## src/rtl/parking_pkg.sv

```systemverilog
// Shared types and constants for the parking gate/slot controller.
package parking_pkg;

    localparam int SLOT_W            = 4;
    localparam int DEFAULT_NUM_SLOTS = 6;

    typedef enum logic [1:0] {
        ST_IDLE     = 2'd0,
        ST_GATE     = 2'd1,
        ST_ERR      = 2'd2,
        ST_WAIT_REL = 2'd3
    } state_t;

endpackage

```

## src/rtl/hold_timer.sv

```systemverilog
// Counts 0..length-1 after a start pulse and flags the final count with a one-cycle done.
// The count parks at zero when idle so it never wraps.
module hold_timer #(
    parameter int W = 8
) (
    input  logic         clk,
    input  logic         rst,
    input  logic         start,
    input  logic [W-1:0] length,
    output logic         done
);

    logic [W-1:0] count;
    logic         running;

    assign done = running && (count == length - W'(1));

    always_ff @(posedge clk) begin
        if (rst) begin
            count   <= '0;
            running <= 1'b0;
        end else if (start) begin
            count   <= '0;
            running <= 1'b1;
        end else if (done) begin
            count   <= '0;
            running <= 1'b0;
        end else if (running) begin
            count   <= count + W'(1);
        end
    end

endmodule

```

## src/rtl/parking_ctrl.sv

```systemverilog
// Gate/slot controller: turns keypad presses into entry/exit requests, tracks occupancy,
// and holds either the gate or the error indicator for a fixed number of cycles.
module parking_ctrl
    import parking_pkg::*;
#(
    parameter int NUM_SLOTS   = DEFAULT_NUM_SLOTS,
    parameter int GATE_CYCLES = 100_000_000,
    parameter int ERR_CYCLES  = 50_000_000
) (
    input  logic                 clk,
    input  logic                 rst,
    input  logic [SLOT_W-1:0]    key_value,
    input  logic                 key_press,
    input  logic                 mode_exit,
    output logic                 stby,
    output logic [NUM_SLOTS-1:0] slot_occ,
    output logic [SLOT_W-1:0]    free_count,
    output logic                 gate_open,
    output logic                 err,
    output logic [SLOT_W-1:0]    last_slot,
    output logic [1:0]           state_dbg
);

    localparam int TIMER_MAX = (GATE_CYCLES > ERR_CYCLES) ? GATE_CYCLES : ERR_CYCLES;
    localparam int TIMER_W   = $clog2(TIMER_MAX + 1);
    localparam logic [TIMER_W-1:0] GATE_LEN = TIMER_W'(GATE_CYCLES);
    localparam logic [TIMER_W-1:0] ERR_LEN  = TIMER_W'(ERR_CYCLES);

    state_t                 state, state_next;
    logic                   press_q;
    logic [NUM_SLOTS-1:0]   slot_occ_q, slot_occ_next;
    logic [SLOT_W-1:0]      last_slot_q, last_slot_next;
    logic [SLOT_W-1:0]      occ_cnt;
    logic                   accept, key_valid, slot_hit;
    logic                   timer_start, timer_done;
    logic [TIMER_W-1:0]     timer_len;

    assign accept    = (state == ST_IDLE) && key_press && !press_q;
    assign key_valid = (key_value != '0) && (key_value <= SLOT_W'(NUM_SLOTS));
    assign timer_len = (state == ST_ERR) ? ERR_LEN : GATE_LEN;

    always_comb begin
        slot_hit = 1'b0;
        occ_cnt  = '0;
        for (int i = 0; i < NUM_SLOTS; i++) begin
            if (key_value == SLOT_W'(i + 1)) slot_hit = slot_occ_q[i];
            occ_cnt = occ_cnt + SLOT_W'(slot_occ_q[i]);
        end
    end

    // A request succeeds when the slot's occupancy is the opposite of what the request produces.
    always_comb begin
        state_next     = state;
        slot_occ_next  = slot_occ_q;
        last_slot_next = last_slot_q;
        timer_start    = 1'b0;
        case (state)
            ST_IDLE: begin
                if (accept && key_valid) begin
                    last_slot_next = key_value;
                    timer_start    = 1'b1;
                    if (mode_exit == slot_hit) begin
                        for (int i = 0; i < NUM_SLOTS; i++) begin
                            if (key_value == SLOT_W'(i + 1)) slot_occ_next[i] = ~mode_exit;
                        end
                        state_next = ST_GATE;
                    end else begin
                        state_next = ST_ERR;
                    end
                end
            end
            ST_GATE, ST_ERR: begin
                if (timer_done) state_next = ST_WAIT_REL;
            end
            ST_WAIT_REL: begin
                if (!key_press) state_next = ST_IDLE;
            end
            default: state_next = ST_IDLE;
        endcase
    end

    always_ff @(posedge clk) begin
        if (rst) begin
            state       <= ST_IDLE;
            press_q     <= 1'b0;
            slot_occ_q  <= '0;
            last_slot_q <= '0;
        end else begin
            state       <= state_next;
            press_q     <= key_press;
            slot_occ_q  <= slot_occ_next;
            last_slot_q <= last_slot_next;
        end
    end

    hold_timer #(.W(TIMER_W)) u_timer (
        .clk    (clk),
        .rst    (rst),
        .start  (timer_start),
        .length (timer_len),
        .done   (timer_done)
    );

    assign stby       = (state == ST_IDLE) || (state == ST_WAIT_REL);
    assign gate_open  = (state == ST_GATE);
    assign err        = (state == ST_ERR);
    assign slot_occ   = slot_occ_q;
    assign free_count = SLOT_W'(NUM_SLOTS) - occ_cnt;
    assign last_slot  = last_slot_q;
    assign state_dbg  = state;

endmodule

```

## config.mk

```make
export PLATFORM = ihp-sg13g2
export DESIGN_NAME = parking_ctrl
export DESIGN_NICKNAME = d
export VERILOG_FILES = /design/src/rtl/parking_pkg.sv /design/src/rtl/hold_timer.sv /design/src/rtl/parking_ctrl.sv
export SDC_FILE = /design/constraint.sdc
export NUM_CORES = 1
export LEC_CHECK = 0
export BUFFER_PORTS_ARGS = -buffer_cell sg13g2_buf_2
export CORE_MARGIN = 20
export CORE_UTILIZATION = 54
export CTS_CLUSTER_DIAMETER = 50
export CTS_CLUSTER_SIZE = 5
export DETAILED_ROUTE_END_ITERATION = 8
export PLACE_DENSITY = 0.76
export RECOVER_POWER = 50
export SKIP_LAST_GASP = 1
export SLEW_MARGIN = 10
export SYNTH_ARGS = -nofsm -noshare
export SYNTH_HDL_FRONTEND = slang
export SYNTH_SLANG_ARGS = --single-unit
```

## constraint.sdc

```tcl
create_clock -name clk -period 1.7 [get_ports clk]
set_input_delay 0.17 -clock clk [delete_from_list [all_inputs] [get_ports clk]]
set_output_delay 0.17 -clock clk [all_outputs]
set_load 0.03 [all_outputs]
```

# [Yosys cells after proc, flatten, opt, wreduce, memory -nomap -nowiden]
# Index checks and enable logic that the tools add are counted.
[word_totals] out_inout_bits=19 mem_bits_ro=0 ff_bits=41 latch_bits=0 mem_count=0 mem_bits_rw=0 elab_cells=71
[op_classes] n_div=0 n_reduce_logical=20 add_sub_neg=8 n_eq_ne=14 n_lt_le_gt_ge=1 n_mul=0 bitwise_logic=1 n_mux=16 n_shift=0
[ops] operator="$add 27x1->27 const B" n=1
[ops] operator="$eq 27x27->1" n=1
[ops] operator="$mux 27" n=1
[ops] operator="$sub 27x1->27 const B" n=1
[ops] operator="$reduce_and 4->1" n=6
[ops] operator="$eq 4x3->1 const B" n=3
[ops] operator="$mux 1" n=10
[ops] operator="$add 4x1->4" n=2
[ops] operator="$eq 4x2->1 const B" n=2
[ops] operator="$mux 2" n=4
[ops] operator="$pmux 2 s3" n=1
[ops] operator="$logic_and 1x1->1" n=5
[ops] operator="$add 3x1->4" n=1
[ops] operator="$eq 2x2->1 const B" n=2
[ops] operator="$eq 4x1->1 const B" n=1
[ops] operator="$le 4x3->1 const B" n=1
[ops] operator="$ne 2x2->1 const B" n=2
[ops] operator="$reduce_bool 4->1" n=1
[ops] operator="$sub 3x4->4 const A" n=1
[ops] operator="$add 2x1->3" n=1
[ops] operator="$reduce_and 3->1" n=1
[ops] operator="$reduce_or 3->1" n=1
[ops] operator="$add 1x1->2" n=1
[ops] operator="$eq 2x1->1 const B" n=1
[ops] operator="9 further kinds" n=9

# [Logic depth before layout (Yosys ltp)]
[depth] depth_word=11 mapped_depth=9 mapped_depth_nobuf=6

# [Cells and area by module]
# From an unflattened synthesis, not the netlist that was laid out.
[hier_totals] hier_cells=442 area_unflattened_um2=6322.9
[by_module_without_submodules] module="hold_timer" area_per_inst_um2=4450.6 instances=1 cells_each=306 seq_area_each_um2=1371.7
[by_module_without_submodules] module="parking_ctrl" area_per_inst_um2=1872.3 instances=1 cells_each=136 seq_area_each_um2=636.9

# [Worst setup path before layout]
# No wires, ideal clock.
[synth_path] path_kind="reg2reg" from="reg state[1], in the netlist state_dbg[1]" to="reg u_timer.count[2]" period_less_slack_ns=1.409 t_arrival_ns=1.288 stages_incl_launch_ff=8 setup_ns=0.121 slack_ns=0.291 cell_sequence="dfrbpq_1 -> nor2b_1 -> inv_1 -> mux2_1 -> nand2_1 -> nand2_1 -> buf_2 -> nor2_1"
[synth_via] elab_cells_between_ends=12
[synth_lines] element="from (decl)" line_no="parking_ctrl.sv:29" source="state_t state, state_next;"
[synth_lines] element="from (signal assigned)" line_no="parking_ctrl.sv:89" source="state <= state_next;"
[synth_lines] element="$eq 2x2->1"
[synth_lines] element="named net err" line_no="parking_ctrl.sv:19" source="output logic err,"
[synth_lines] element="$mux 27" line_no="parking_ctrl.sv:40" source="assign timer_len = (state == ST_ERR) ? ERR_LEN : GATE_LEN;"
[synth_lines] element="$sub 27x1->27" line_no="hold_timer.sv:16" source="assign done = running && (count == length - W'(1));"
[synth_lines] element="$eq 27x27->1" line_no="hold_timer.sv:16"
[synth_lines] element="$logic_and 1x1->1" line_no="hold_timer.sv:16"
[synth_lines] element="$reduce_or 3->1 (no line)"
[synth_lines] element="to (signal assigned)" line_no="hold_timer.sv:29" source="count <= count + W'(1);"
[synth_lines] element="to (decl)" line_no="hold_timer.sv:13" source="logic [W-1:0] count;"
# The timed path passes the listed nets, and every way through them passes these cells.
# A chain may end at the register's enable or synchronous reset.

# [Worst setup path in the final report]
[layout_path] from="reg slot_occ_q[4], in the netlist slot_occ[4]" to="out free_count[1]"
[layout_via] elab_chain_cells=3
[layout_rtl] element="from (decl)" line_no="parking_ctrl.sv:31" source="logic [NUM_SLOTS-1:0] slot_occ_q, slot_occ_next;"
[layout_rtl] element="from (signal assigned)" line_no="parking_ctrl.sv:91" source="slot_occ_q <= slot_occ_next;"
[layout_rtl] element="$add 4x1->4 (2 in a row)" line_no="parking_ctrl.sv:47" source="occ_cnt = occ_cnt + SLOT_W'(slot_occ_q[i]);"
[layout_rtl] element="$sub 3x4->4" line_no="parking_ctrl.sv:108" source="assign free_count = SLOT_W'(NUM_SLOTS) - occ_cnt;"
[layout_rtl] element="to (decl)" line_no="parking_ctrl.sv:17" source="output logic [SLOT_W-1:0] free_count,"
# No other way between the ends.

==> metrics.md <==
| Metric | Value |
|---|---|
| Outcome | `finished, final reports clean` |
| TritonRoute pass-1 iters | `4` |
| Crit path launch type | `flop` |
| # setup viols final | `0` |
| Largest net degree at the start of global routing | `9` |
| Synth unique cells | `32` |
| WS Path Type | `reg -> out` |
| Final count of pins violating max slew | `0` |
| Compound-Gate Fraction of Synth Area | `7.831%` |
| GRT Overall Usage | `just over 6%` |
| Fin. Hold Viols | `0` |
| Crit path arrival time | `1370 ps` |
| Routed len/inst | `roughly 20 µm` |
| P per Cell Area | `approximately 380 nW/µm²` |
| CTS Sinks | `41` |
| Top delay family on crit path | `compound AO/OA/AOI/OAI gates` |
| Filler cells | `approximately 430` |
| Critical-path top delay cell | `dfrbpq_1` |
| N_taps | `0` |
| Worst-path clk slew | `40 ps` |
| Fraction of synthesized cell area in xor and xnor cells | `10.61%` |
| Min Tclk post-route | `1539 ps` |
| CTS max path bufs | `2` |
| DRT Wirelength | `~7.3 mm` |
| Seq/Total Area, Yosys | `approximately 46%` |
| Die Y | `roughly 130 µm` |
| # diodes | `0` |
| Main synth FF type | `dfrbpq_1` |
| Share of layout cells above drive strength 1 | `6.027%` |
| Yosys warns | `1` |
| CP Buf/Inv Count | `2` |
| TritonCTS clock tree | `done` |
| Initial antenna violation count | `0` |
| Layout Skew | `roughly 3.7 ps` |
| First-pass GRT wire length | `about 12 mm` |
| Relative slew slack | `91.28%` |
| Leakage | `approximately 180 nW` |
| Setup TNS | `0 ps` |
| Max-fanout violation count | `0` |
| Worst EP required | `approximately 1500 ps` |
| DRC violations left | `0` |
| Max frequency | `approximately 0.65 GHz` |
| Routed Antenna Nets | `0` |
| Slew @ Worst Pin | `around 220 ps` |
| Vias in the first global route | `slightly above 2000` |
| Crit share post-route | `around nine tenths` |
| I/O pin total | `27` |
| Syn Std Cell Area | `4378 µm²` |
| NumNets Final | `368` |
| Cell area after layout | `approximately 5000 µm²` |
| Peak supply drop | `between 5 and 6 mV` |
| Main combinational cell family by area after synthesis | `simple AND/OR/NAND/NOR gates` |
| Hold WC Path Type | `in -> reg` |
| Cell chain of the critical path | `buf_2 > a21oi_1 > nor2_1 > o21ai_1 > a22oi_1 > nand3_1 > a21oi_1 > buf_2` |
| CP endpoint kind | `output pin` |
| PostCTS Resize Cnt | `0` |
| Routability cong. | `0.5013` |
| Width of the die | `approximately 130 µm` |
| CTS root buffer | `buf_4` |
| Sequential cell area | `2009 µm²` |
| Simple logic cell fraction of the synthesized area | `slightly below 30%` |
| Multi-input logic area | `roughly 2200 µm²` |
| Worst Path Max Fanout | `8` |
| CTS H-tree depth | `3` |
| Count of input and output buffers | `25` |
| Skew-Pair Late Insertion Delay | `about 220 ps` |
| Area growth, synth to finish | `15.21%` |
| Full die area | `around 17000 µm²` |
| Post-synthesis mux area share | `under 10%` |
| Rows | `23` |
| Vias per inst | `5.400` |
| CP peak stage delay | `about 270 ps` |
| Core Region | `about 8000 µm²` |
| Syn_area_per_cell | `between 15 and 20 µm²` |
| Post-synthesis register bit count | `41` |
| DP Wirelength | `~5.8 mm` |
| Post-CTS Setup Bufs | `0` |
| Initial Utilization | `56.10%` |
| Unrepaired setup endpoints after global routing | `false` |
| Grt ovf | `0` |
| Vias | `a little under 2000` |
| DP Area | `approximately 4900 µm²` |
| MaxCap Viol Count | `0` |
| DRT iter0 DRCs | `119` |
| CTS Buf Count | `9` |
| Cts hold-fix bufs | `0` |
| Cells after Synth | `280` |
-- Yosys cell counts (7+ instances only) --
cell      number  share of area, %
nand2b_1       9               1.9
buf_1         11               1.8
nand3_1       16               3.3
and2_1         7               1.5
xor2_1        21               7.0
dfrbpq_1      41                46
nand4_1       15               3.7
nor2b_1       10               2.1
xnor2_1       11               3.6
nor2_1        40               6.6
a21oi_1       13               2.7
nand2_1       16               2.7
inv_1         11               1.4
o21ai_1       15               3.1
-- cells in the final DEF (no fill, tap or decap), types with 13 or more instances in the layout --
| cell type | synthesis | layout |
|---|---|---|
| dfrbpq_1 | 41 | 41 |
| nand3_1 | 16 | 16 |
| buf_1 | 11 | 34 |
| inv_1 | 11 | 18 |
| a21oi_1 | 13 | 13 |
| tiehi | 1 | 41 |
| nand2_1 | 16 | 16 |
| nor2_1 | 40 | 40 |
| nand4_1 | 15 | 15 |
| xor2_1 | 21 | 21 |
| o21ai_1 | 15 | 15 |
-- registers in the layout (all words and copies together) (netlist names) --
| name | cells |
|---|---|
| u_timer.count | 27 |
| state_dbg | 2 |
| u_timer.running | 1 |
| slot_occ | 6 |
| press_q | 1 |
| last_slot | 4 |
-- cell families after synthesis --
logic type | count (synthesis)
DFF | 41
xor gates and xnor gates | 32
muxes | 5
other | 2
and+or+nand+nor | 140
AOI/OAI and AO/OA | 35
buffers and inverters | 25
-- power by group --
group / internal [W] / switching, W
clock network: 0.000207 / 0.000222
logic: 0.0000453 / 0.0000937
registers: 0.00132 / 0.0000102
-- cell type report --
type,instances,share of cell area [%]
clock inverters,7,0.7554
inverters,11,1.187
tie cells,42,6.043
clock buffers,9,2.590
repair buffers,43,6.511
flip-flops and latches,41,39.82
multi-input cells,212,43.09
-- final timing paths --
check                                         end        startpoint  slack (ps)  depth (start not counted)
worst max-delay path                free_count[1]       slot_occ[4]         160                          8
worst min-delay path                      press_q         key_press         130                          2
worst max register to register  u_timer.count[22]  u_timer.count[3]         210                          7
worst min register to register       last_slot[3]      last_slot[3]         290                          1
-- through the flow --
| step | power, W | worst slack (ps) | instances | utilization [%] | hold WS, ps |
|---|---|---|---|---|---|
| 3_3_place_gp | 0.001485 | 240.3 | 349 | 62.87 | 265.5 |
| 2_1_floorplan | 0.001442 | 291.2 | 320 | - | 256.5 |
| 6_report | 0.001896 | 161.2 | 365 | 64.64 | 131.3 |
| 4_1_cts | 0.001912 | 157.1 | 365 | 65.03 | 117.6 |
| 5_1_grt | 0.001957 | 21.69 | 365 | 64.64 | 116.9 |
| 3_5_place_dp | 0.001487 | 224.2 | 349 | 62.87 | 282.0 |
-- worst reg2reg max path, stage by stage, from the launching register on --
cell	delay (ps)
dfrbpq_1	230
nand4_1	230
nor2_1	150
and4_1	210
nand2_1	100
nand2_1	170
buf_1	210
nor2_1	80
-- per-layer routing --
layer	track usage (%)	share of wire, %	routed length [µm]
Metal2	15.64	54	3915
Metal3	9.518	45	3241
Metal4	0	1.5	109
Metal5	0	0	0
Power figures use the tool's default switching activity.
